$ cat src/rtl/adder_arbiter_if.sv
// Request/response bundle between NREQ requesters and the shared adder arbiter.
// master = requester side, slave = arbiter side.
interface adder_arbiter_if #(
  parameter int unsigned NREQ = 2,
  parameter int unsigned W    = 32
);
  logic [NREQ-1:0]   req_valid;
  logic [NREQ-1:0]   req_ready;
  logic [NREQ*W-1:0] req_x;
  logic [NREQ*W-1:0] req_y;
  logic [NREQ-1:0]   req_sub;
  logic [NREQ-1:0]   resp_valid;
  logic [NREQ-1:0]   resp_ready;
  logic [W-1:0]      resp_data;

  modport master (
    output req_valid, req_x, req_y, req_sub, resp_ready,
    input  req_ready, resp_valid, resp_data
  );

  modport slave (
    input  req_valid, req_x, req_y, req_sub, resp_ready,
    output req_ready, resp_valid, resp_data
  );
endinterface

$ cat src/rtl/adder_arbiter.sv
// Round-robin arbiter sharing one W-bit adder/subtractor among NREQ requesters.
// Defining ADDER_ARBITER_FLAGS_EN adds registered resp_zero/resp_neg/resp_ovf outputs.
module adder_arbiter #(
  parameter int unsigned NREQ = 2,
  parameter int unsigned W    = 32
) (
  input  logic           clk,
  input  logic           rst_n,
  adder_arbiter_if.slave bus,
  output logic [W-1:0]   add_x,
  output logic [W-1:0]   add_y,
  output logic           add_sub,
  input  logic [W-1:0]   add_out
`ifdef ADDER_ARBITER_FLAGS_EN
  ,
  output logic           resp_zero,
  output logic           resp_neg,
  output logic           resp_ovf
`endif
);
  localparam int unsigned IdxW = $clog2(NREQ);
  typedef logic [IdxW-1:0] idx_t;

  typedef enum logic [1:0] {StIdle, StCalc, StResp} state_e;

  state_e          state_q, state_d;
  idx_t            last_grant_q, last_grant_d;
  idx_t            owner_q, owner_d;
  idx_t            grant;
  logic            grant_found;
  logic [W-1:0]    op_x_q, op_x_d, op_y_q, op_y_d, res_q, res_d;
  logic            op_sub_q, op_sub_d;
  logic [NREQ-1:0] req_ready, resp_valid;

  // Scan from the requester after the last grant, wrapping around.
  always_comb begin : grant_pick
    idx_t cand;
    cand        = '0;
    grant       = '0;
    grant_found = 1'b0;
    for (int unsigned k = 1; k <= NREQ; k++) begin
      cand = idx_t'((32'(last_grant_q) + k) % NREQ);
      if (!grant_found && bus.req_valid[cand]) begin
        grant_found = 1'b1;
        grant       = cand;
      end
    end
  end

  always_comb begin
    state_d      = state_q;
    last_grant_d = last_grant_q;
    owner_d      = owner_q;
    op_x_d       = op_x_q;
    op_y_d       = op_y_q;
    op_sub_d     = op_sub_q;
    res_d        = res_q;
    req_ready    = '0;
    resp_valid   = '0;
    unique case (state_q)
      StIdle: begin
        // rst_n gate keeps req_ready low while reset is held.
        if (grant_found && rst_n) begin
          req_ready[grant] = 1'b1;
          op_x_d           = bus.req_x[grant*W +: W];
          op_y_d           = bus.req_y[grant*W +: W];
          op_sub_d         = bus.req_sub[grant];
          owner_d          = grant;
          last_grant_d     = grant;
          state_d          = StCalc;
        end
      end
      StCalc: begin
        res_d   = add_out;
        state_d = StResp;
      end
      StResp: begin
        resp_valid[owner_q] = 1'b1;
        if (bus.resp_ready[owner_q]) state_d = StIdle;
      end
      default: state_d = StIdle;
    endcase
  end

  always_ff @(posedge clk or negedge rst_n) begin
    if (!rst_n) begin
      state_q      <= StIdle;
      last_grant_q <= idx_t'(NREQ - 1);
      owner_q      <= '0;
      op_x_q       <= '0;
      op_y_q       <= '0;
      op_sub_q     <= 1'b0;
      res_q        <= '0;
    end else begin
      state_q      <= state_d;
      last_grant_q <= last_grant_d;
      owner_q      <= owner_d;
      op_x_q       <= op_x_d;
      op_y_q       <= op_y_d;
      op_sub_q     <= op_sub_d;
      res_q        <= res_d;
    end
  end

  assign add_x          = op_x_q;
  assign add_y          = op_y_q;
  assign add_sub        = op_sub_q;
  assign bus.req_ready  = req_ready;
  assign bus.resp_valid = resp_valid;
  assign bus.resp_data  = res_q;

`ifdef ADDER_ARBITER_FLAGS_EN
  logic zero_q, zero_d, neg_q, neg_d, ovf_q, ovf_d;

  // Flags share res_q timing: captured from add_out at the end of CALC.
  always_comb begin
    zero_d = zero_q;
    neg_d  = neg_q;
    ovf_d  = ovf_q;
    if (state_q == StCalc) begin
      zero_d = (add_out == '0);
      neg_d  = add_out[W-1];
      ovf_d  = (op_sub_q ? (op_x_q[W-1] != op_y_q[W-1]) : (op_x_q[W-1] == op_y_q[W-1]))
               && (add_out[W-1] != op_x_q[W-1]);
    end
  end

  always_ff @(posedge clk or negedge rst_n) begin
    if (!rst_n) begin
      zero_q <= 1'b0;
      neg_q  <= 1'b0;
      ovf_q  <= 1'b0;
    end else begin
      zero_q <= zero_d;
      neg_q  <= neg_d;
      ovf_q  <= ovf_d;
    end
  end

  assign resp_zero = zero_q;
  assign resp_neg  = neg_q;
  assign resp_ovf  = ovf_q;
`endif
endmodule

$ cat src/flat_wrapper.sv
// flat-port wrapper written by rule: the top's interface ports become plain ports
module adder_arbiter_flat 
#(
  parameter int unsigned NREQ = 2,
  parameter int unsigned W    = 32
)
  (clk, rst_n, add_x, add_y, add_sub, add_out, bus_req_valid, bus_req_x, bus_req_y, bus_req_sub, bus_resp_ready, bus_req_ready, bus_resp_valid, bus_resp_data);
  adder_arbiter_if #(.NREQ(NREQ), .W(W)) bus_i ();
  input  logic clk;
  input  logic rst_n;
  output logic [W-1:0] add_x;
  output logic [W-1:0] add_y;
  output logic add_sub;
  input  logic [W-1:0] add_out;
  input wire logic [$bits(bus_i.req_valid)-1:0] bus_req_valid;
  input wire logic [$bits(bus_i.req_x)-1:0] bus_req_x;
  input wire logic [$bits(bus_i.req_y)-1:0] bus_req_y;
  input wire logic [$bits(bus_i.req_sub)-1:0] bus_req_sub;
  input wire logic [$bits(bus_i.resp_ready)-1:0] bus_resp_ready;
  output wire logic [$bits(bus_i.req_ready)-1:0] bus_req_ready;
  output wire logic [$bits(bus_i.resp_valid)-1:0] bus_resp_valid;
  output wire logic [$bits(bus_i.resp_data)-1:0] bus_resp_data;
  assign bus_i.req_valid = bus_req_valid;
  assign bus_i.req_x = bus_req_x;
  assign bus_i.req_y = bus_req_y;
  assign bus_i.req_sub = bus_req_sub;
  assign bus_i.resp_ready = bus_resp_ready;
  assign bus_req_ready = bus_i.req_ready;
  assign bus_resp_valid = bus_i.resp_valid;
  assign bus_resp_data = bus_i.resp_data;
  adder_arbiter #(.NREQ(NREQ), .W(W)) u_core (.clk(clk), .rst_n(rst_n), .bus(bus_i), .add_x(add_x), .add_y(add_y), .add_sub(add_sub), .add_out(add_out));
endmodule
$ cat config.mk
export PLATFORM = ihp-sg13g2
export DESIGN_NAME = adder_arbiter_flat
export DESIGN_NICKNAME = d
export VERILOG_FILES = /design/src/rtl/adder_arbiter_if.sv /design/src/rtl/adder_arbiter.sv /design/src/flat_wrapper.sv
export SDC_FILE = /design/constraint.sdc
export NUM_CORES = 1
export LEC_CHECK = 0
export ABC_AREA = 1
export BUFFER_PORTS_ARGS = -buffer_cell sg13g2_buf_4
export CAP_MARGIN = 5
export CORE_UTILIZATION = 35
export CTS_CLUSTER_SIZE = 5
export DETAILED_ROUTE_END_ITERATION = 6
export PLACE_DENSITY = 0.71
export SLEW_MARGIN = 20
export SYNTH_ARGS = -nofsm -noshare
export SYNTH_HDL_FRONTEND = slang
export SYNTH_SLANG_ARGS = --single-unit
$ cat constraint.sdc
create_clock -name clk -period 2 [get_ports clk]
set_clock_uncertainty 0.2 [all_clocks]
set_input_delay 0.4 -clock clk [delete_from_list [all_inputs] [get_ports clk]]
set_output_delay 0.4 -clock clk [all_outputs]
set_load 0.05 [all_outputs]
======== Word level (Yosys, flattened, before mapping) ========
Cells that the tools add are included.
word-level totals
  flip-flop bits (word level) ............. 101
  output and inout bits ................... 101
  word-level logic and storage cells ...... 51
  input bits .............................. 168
operators by class
  $add $sub $neg .......................... 2
  equal/unequal tests ..................... 4
  shifts and indexed selects .............. 2
  order comparisons ....................... 6
  reduce and logical (&&, ||, !) cells .... 8
  multiplexer cells ....................... 22
operator list
  operator             count
  $shiftx 64x7->32     2
  $mux 1               14
  $mux 2               5
  $lt 1x2->1 const B   4
  $pmux 2 s3           1
  $logic_and 1x1->1    4
  $ne 2x1->1 const B   2
  $reduce_and 2->1     2
  $add 1x1->1 const B  2
  $demux 1 s1          2
  $eq 2x1->1 const B   1
  $eq 2x2->1 const B   1
  $ge 1x1->1 const B   2
  $logic_not 2->1      1
  $logic_not 1->1      1

======== Depth between registers and ports, before layout ========
Gate-level depths: netlist of the first run.
  word-level depth ........................ 13
  gate-level depth with buffers ........... 9
  mapped depth without buffers ............ 7

======== Worst setup path after synthesis of the first run ========
No wires, ideal clock.
  path kind ............................... input to output
  start ................................... input bus_req_valid[1]
  end ..................................... output bus_req_ready[1]
  slack ................................... 388 ps
  required time ........................... 1400 ps
  buffers on the path ..................... 3
  arrival time ............................ 1012 ps
  cell stages on the path ................. 7
  path through ............................ buf_8 o21ai_1 nor2b_2 buf_8 buf_4 nand2b_1 inv_1
between the ends
  word-level cells in the longest chain between the ends .. 12
  elaborated cells on any way between the ends .. 18
  those cells by class .................... order compare: 2; mux: 12; reduce/logical: 4
RTL lines
  what                                                            line                 RTL
  from (decl)                                                     flat_wrapper.sv:15   input wire logic [$bits(bus_i.req_valid)-1:0] bus_req_valid;
  $mux 1 (implied by the code) (2 in a row)                       adder_arbiter.sv:43  if (!grant_found && bus.req_valid[cand]) begin
  $mux 1                                                          adder_arbiter.sv:43
  $logic_not 1->1                                                 adder_arbiter.sv:43
  $logic_and 1x1->1                                               adder_arbiter.sv:43
  $mux 1                                                          adder_arbiter.sv:43
  $lt 1x2->1 (implied by the code) or $ge 1x1->1 (tied branches)  adder_arbiter.sv:64  req_ready[grant] = 1'b1;
  $logic_and 1x1->1 (implied by the code)                         adder_arbiter.sv:64
  $mux 1 (implied by the code)                                    adder_arbiter.sv:64
  $demux 1 s1                                                     adder_arbiter.sv:64
  $mux 2 *                                                        adder_arbiter.sv:63  if (grant_found && rst_n) begin
  $mux 2 *                                                        adder_arbiter.sv:60  unique case (state_q)
  to (decl)                                                       flat_wrapper.sv:20   output wire logic [$bits(bus_i.req_ready)-1:0] bus_req_ready;
Every way passes the cells marked *; elsewhere a longest branch is shown, timed or not. The select of a mux whose other input is x is not followed.

======== Final worst setup path of the first run ========
  start ................................... register u_core.state_q[0]
  end ..................................... output bus_req_ready[1]
between the ends
  word-level cells in the longest chain between the ends .. 2
RTL lines
  what                    line                 RTL
  from (decl)             adder_arbiter.sv:26  state_e state_q, state_d;
  from (signal assigned)  adder_arbiter.sv:87  state_q <= StIdle;
  from (signal assigned)  adder_arbiter.sv:95  state_q <= state_d;
  $logic_not 2->1         adder_arbiter.sv:60
  $mux 2                  adder_arbiter.sv:60
No other way between the ends.

==> results of run 1 <==
==> power breakdown <==
group	internal, mW	switching [mW]
Clock	1.21	0.610
Sequential	4.10	0.384
Combinational	1.70	2.64
Total	7.01	3.64
==> worst max-delay path, delay by kind of cell, from the launching register on <==
kind                   cells  cell delay, ns
and+or+nand+nor            3            0.37
buffers and inverters      2            0.19
DFF                        1            0.19
==> registers in the layout (all words and copies together), names as in the netlist <==
name                  flops
u_core.add_sub            1
u_core.add_y             32
u_core.last_grant_q       1
u_core.bus.resp_data     32
u_core.owner_q            1
u_core.add_x             32
u_core.state_q            2
==> layout make-up <==
type	count	area share [%]
inverter	6	0.283
clock inverter	11	0.425
sequential	101	35.1
clock buffer	17	5.32
timing repair buffer	343	31.5
multi-input combinational	437	27.3
==> per-layer routing <==
metal,up-vias,global-route usage (%),wire (µm)
Metal2,2034,19.1,12700
Metal3,67,13.5,11300
Metal4,0,0.519,685
Metal5,-,0,0
Metal1,2584,-,-
==> metrics by stage <==
| stage | setup WS [ns] | cells |
|---|---|---|
| 5_1_grt | 0.215 | 915 |
| 3_5_place_dp | 0.215 | 887 |
| 2_1_floorplan | 0.388 | 585 |
| 6_report | 0.344 | 915 |
| 4_1_cts | 0.305 | 915 |
| 3_3_place_gp | 0.249 | 887 |
==> cells by family after synthesis <==
kind of cell / count (synthesis) / share of synthesized area, %
buffers and inverters: 47 / 8.06
flip-flops: 101 / 51.7
AND/OR/NAND/NOR: 402 / 33.9
multiplexers: 32 / 6.07
AO/OA/AOI/OAI: 3 / 0.284
==> how the worst max path moves through the flow <==
stage,from,to,cells past startpoint
floorplan,bus_req_valid[1],bus_req_ready[1],7
global placement,bus_req_valid[0],u_core.add_y[12]$_DFFE_PN0P_,10
detailed placement,bus_req_valid[0],u_core.add_y[12]$_DFFE_PN0P_,10
CTS,u_core.state_q[0]$_DFFE_PN0P_,bus_req_ready[1],5
global route,u_core.state_q[0]$_DFFE_PN0P_,bus_req_ready[1],5
finish,u_core.state_q[0]$_DFFE_PN0P_,bus_req_ready[1],5
==> synthesized netlist by cell type <==
cell / n
nand2b_1: 3
inv_4: 1
nor2_1: 1
o21ai_1: 3
buf_16: 6
nor3_1: 2
buf_8: 8
nand3_1: 66
dfrbpq_1: 101
buf_4: 5
nand2_1: 277
nor2b_2: 1
inv_1: 4
nand2_2: 52
buf_1: 1
inv_2: 1
mux2_1: 32
buf_2: 21
==> impl_results.md, run 1 <==
- Status: finished with violations
- Failing checks: max-fanout violations
- Overflow after GRT: 0
- Clock Sinks: 101
- RSZ-0062 raised after global routing: no
- R2R setup slack: 0.51 ns
- Placed wire-length estimate: 20800 µm
- Dpl cell area: 13300 µm²
- Sequential cell area: 4950 µm²
- Syn Nets: 753
- Worst hold start: add_out[22]
- CP Cell Sequence: nor2_1 > nor2b_2 > nand2b_1 > inv_1 > buf_4
- Pwr dens: 756 nW/µm²
- Worst Path Arrival: 1.06 ns
- Initial DRC count: 206
- Num rows: 43
- Remaining DRCs: 0
- Final Critical Period: 1.66 ns
- Min-Delay Path Class: input pin to flop
- VDD IR max: 7210 µV
- Num CTS Buffers: 17
- Max FO, Critical Path: 5
- CTS Root Buffer Type: buf_8
- CTS Hold Bufs: 0
- Register area share after synthesis: 51.7%
- Initial antenna violation count: 0
- Yosys Warn Count: 1
- Largest net degree at the start of global routing: 17
- Initial core utilization: 35.8%
- Synth Instances: 585
- Placer Congestion: 0.553
- Core Area: 26800 µm²
- Yosys top cell area share: 51.7%
- Mean Syn Cell Area: 16.4 µm²
- CTS tree: built
- Max-fanout violation count: 1
- Skew-Pair Late Insertion Delay: 0.30 ns
- CTS max path bufs: 2
- Vias/cell: 5.12
- Cell type with the largest total area after synthesis: dfrbpq_1
- Post-DRT Antenna Nets: 0
- Area delta synth->final: 47.3%
- Diodes inserted: 0
- DR WL/cell: 27.0 µm
- Tapcells: 0
- Setup TNS: 0 ns
- LEAKAGE: 915 nW
- Hold path cells: 2
- Vias in the first global route: 5081
- Endpoints failing hold: 0
- Die height: 200 µm
- Hold Slack: 0.0895 ns
- Setup repair bufs after CTS: 0
- H-Tree Depth: 4
- Router iterations before antenna repair: 4
- Setup violators final: 0
- MaxCap Viol Count: 0
- GRT Overall Usage: 8.13%
- Critical R2R Launch: u_core.last_grant_q$_DFFE_PN1P_
- IO buf count: 268
- Final total power: 10.6 mW
- First-pass GRT wire length: 36200 µm
- Design Area, Final: 14100 µm²
- Cell area after synthesis: 9570 µm²
- Critical path class: flop to output pin
- Drt total wl: 24700 µm
- Max-slew violations: 0
- CP max stage cell: dfrbpq_1
- Tcrit/Tclk final: 82.8%
- Chip width: 200 µm
- Synth area leaders: dfrbpq_1, nand2_1, nand3_1
- CP endpoint kind: output pin
- Biggest cell delay along the critical path: 0.19 ns
- Filler instances: 1507
- Final core utilization: 52.7%
- Commonest non-fill, non-tap cell in the layout: nand2_1
- Worst slew pin tran: 0.241 ns
- Fin nets: 1074
- Most frequent cells in the layout: nand2_1, buf_4, dfrbpq_1
- Ports: 269
- Synth cell types: 18
- PostCTS Resize Cnt: 0
- CP Data Required Time: 1.40 ns
- R2r endpoint: u_core.add_y[12]$_DFFE_PN0P_
- F_max: 604 MHz
- CTS clk-pin slew, worst paths: 0.03 ns
- Startpoint types: flop
- R2R cell count: 10
- Vias: 4685
- Flops & latches, synth: 101
- Hold path endpoint: u_core.bus.resp_data[22]$_DFFE_PN0P_
- Worst relative slew slack: 90.4%
- Area occupied by multi-input gates: 3850 µm²
- Share of cells above drive strength 1: 37.5%
- DIE AREA: 40100 µm²
No activity file was read; power rests on OpenSTA's default activity.
==> inputs of run 2 (changes only) <==
ABC_AREA = 0   (was 1)
PLACE_DENSITY = 0.77   (was 0.71)
clock period = 1.4 ns   (was 2 ns; I/O delays follow)
==> run 2 against run 1 <==
Against the previous run:
- the flow finishes with violations (max-fanout violations, negative setup slack)
- sequential power is 41% higher
- worst hold slack worse by 0.085 ns
- combinational power is 46% higher
- critical endpoint unchanged
- sequential share of layout area is 2.0 points lower
- critical path depth is 1 lower
- global-route usage is 2.7 points higher
==> impl_results.md, run 2 <==
- GRT Overall Usage: 10.8%
- Synth area leaders: dfrbpq_1, a22oi_1, mux2_1
- CTS clk-pin slew, worst paths: 0.03 ns
- IO buf count: 268
- Yosys top cell area share: 65.3%
- Most frequent cells in the layout: buf_4, dlygate4sd3_1, dfrbpq_1
- H-Tree Depth: 4
- CP max stage cell: dfrbpq_2
- Flops & latches, synth: 101
- LEAKAGE: 587 nW
- Synth Instances: 374
- Overflow after GRT: 0
- Final core utilization: 70.8%
- Register area share after synthesis: 65.3%
- Tcrit/Tclk final: 105%
- Setup violators final: 2
- Worst slew pin tran: 0.237 ns
- Endpoints failing hold: 0
- Area delta synth->final: 97.0%
- Pre-CTS setup slack: -0.141 ns
- Chip width: 182 µm
- Drt total wl: 28200 µm
- Max-slew violations: 0
- Syn Nets: 542
- DIE AREA: 33200 µm²
- Ports: 269
- Startpoint types: flop
- Area occupied by multi-input gates: 2070 µm²
- MaxCap Viol Count: 0
- First-pass GRT wire length: 39400 µm
- Worst Path Buf+Inv: 2
- Num CTS Buffers: 17
- Sequential cell area: 4950 µm²
- Placed wire-length estimate: 18800 µm
- Die height: 182 µm
- Commonest non-fill, non-tap cell in the layout: buf_4
- CP Cell Sequence: nand2b_2 > nor4_2 > buf_2 > buf_8
- Fin nets: 988
- VDD IR max: 13400 µV
- Yosys Warn Count: 1
- Cell family with the largest share of critical-path delay: simple AND/OR/NAND/NOR gates
- Filler instances: 813
- CTS max path bufs: 2
- Remaining DRCs: 0
- Final total power: 15.3 mW
- Clock Sinks: 101
- Worst Path Arrival: 0.99 ns
- Skew-Pair Late Insertion Delay: 0.29 ns
- Initial core utilization: 35.9%
- F_max: 682 MHz
- Vias in the first global route: 4816
- Cell type with the largest total area after synthesis: dfrbpq_1
- Initial DRC count: 381
- CP Data Required Time: 0.92 ns
- RSZ-0062 raised after global routing: yes
- Synth top cells by count: dfrbpq_1, inv_1, o21ai_1
- Vias/cell: 5.65
- Synth cell types: 13
- Status: finished with violations
- Dominant synthesized flop cell: dfrbpq_1
- CTS Root Buffer Type: buf_8
- Biggest cell delay along the critical path: 0.19 ns
- Cell area after synthesis: 7580 µm²
- Share of cells above drive strength 1: 39.9%
- Vias: 4685
- Tapcells: 0
- Worst setup margin: -0.0662 ns
- Initial antenna violation count: 0
- DR WL/cell: 34.0 µm
- Mean Syn Cell Area: 20.3 µm²
- Dpl cell area: 12100 µm²
- Design Area, Final: 14900 µm²
- Max-fanout violation count: 1
- Worst relative slew slack: 90.5%
- Top-count cell post-synth: dfrbpq_1
- Placer Congestion: 0.608
- Router iterations before antenna repair: 5
- Post-DRT Antenna Nets: 0
- Pwr dens: 1020 nW/µm²
- CP endpoint kind: output pin
- Diodes inserted: 0
- Min-Delay Path Class: input pin to flop
- Failing checks: max-fanout violations, negative setup slack
- Critical path class: flop to output pin
- Final Critical Period: 1.47 ns
- Hold Slack: 0.00467 ns
- Largest net degree at the start of global routing: 17
- CTS tree: built
- Core Area: 21100 µm²
- Num rows: 38
- Max FO, Critical Path: 3
run 2: cell count changes after synthesis, sizes merged, moves of 2 or more:
cell,before,now
nor2,1,7
nand3,66,0
nor4,0,2
buf,41,25
a22oi,0,65
o21ai,3,66
nand2,329,0
inv,6,69
run 2: final cells by class:
class | count | share of cell area, %
multi-input combinational | 179 | 13.9
clock buffer | 17 | 5.02
timing repair buffer | 452 | 45.1
inverter | 69 | 2.51
sequential | 101 | 33.1
clock inverter | 11 | 0.401
run 2: kinds of logic (layout without fill, tap and decap cells):
logic type,count (synthesis),after routing,synth area share [%]
simple gates,15,15,2.06
buf+inv,94,549,7.59
flops,101,101,65.3
mux,33,33,7.90
compound gates,131,131,17.2
run 2: stage by stage:
step	cells	setup TNS, ns
4_1_cts	818	-0.208
2_1_floorplan	374	0
3_3_place_gp	681	-0.0801
5_1_grt	829	-1.11
6_report	829	-0.100
3_5_place_dp	683	-3.48
run 2: layer usage:
metal | share of wire (%) | global-route usage [%] | wire [µm] | vias up
Metal2 | 54 | 28.1 | 15200 | 2242
Metal3 | 41 | 15.8 | 11500 | 164
Metal5 | 0 | 0 | 0 | -
Metal1 | - | - | - | 2279
Metal4 | 5.2 | 0.783 | 1460 | 0
run 2: final timing paths:
| kind | start | to | depth (start not counted) | slack [ns] |
|---|---|---|---|---|
| worst min-delay path | bus_req_y[62] | u_core.add_y[30]$_DFFE_PN0P_ | 3 | 0.005 |
| max in group asynchronous | rst_n | u_core.add_y[0]$_DFFE_PN0P_ | 5 | 0.32 |
| worst max register to register | u_core.state_q[1]$_DFFE_PN0P_ | u_core.add_x[8]$_DFFE_PN0P_ | 7 | 0.01 |
| worst min register to register | u_core.add_x[8]$_DFFE_PN0P_ | u_core.add_x[8]$_DFFE_PN0P_ | 2 | 0.10 |
| worst max-delay path | u_core.state_q[1]$_DFFE_PN0P_ | bus_req_ready[1] | 4 | -0.07 |
| min in group asynchronous | rst_n | u_core.state_q[0]$_DFFE_PN0P_ | 2 | 0.09 |
run 2: what timing repair did:
action                     4_1_cts  5_1_grt
hold buffers                   101       13
gates resized for setup         11        7
gates cloned                     0        0
pin swaps                        8        2
hold endpoints to repair        76        9
setup endpoints to repair        4       67
setup buffers                    6        2
run 2: power breakdown:
group          switching (mW)  total (mW)  internal [mW]
Combinational            3.68        6.33           2.65
Sequential              0.553        6.35           5.79
Clock                   0.895        2.63           1.73
Total                    5.13        15.3           10.2
run 2: worst register-to-register path: cells and delay by family, from the launching register on:
family	cells	stage delay, ns
flip-flops	1	0.19
AND/OR/NAND/NOR	2	0.28
buffers and inverters	3	0.44
AO/OA/AOI/OAI	2	0.16
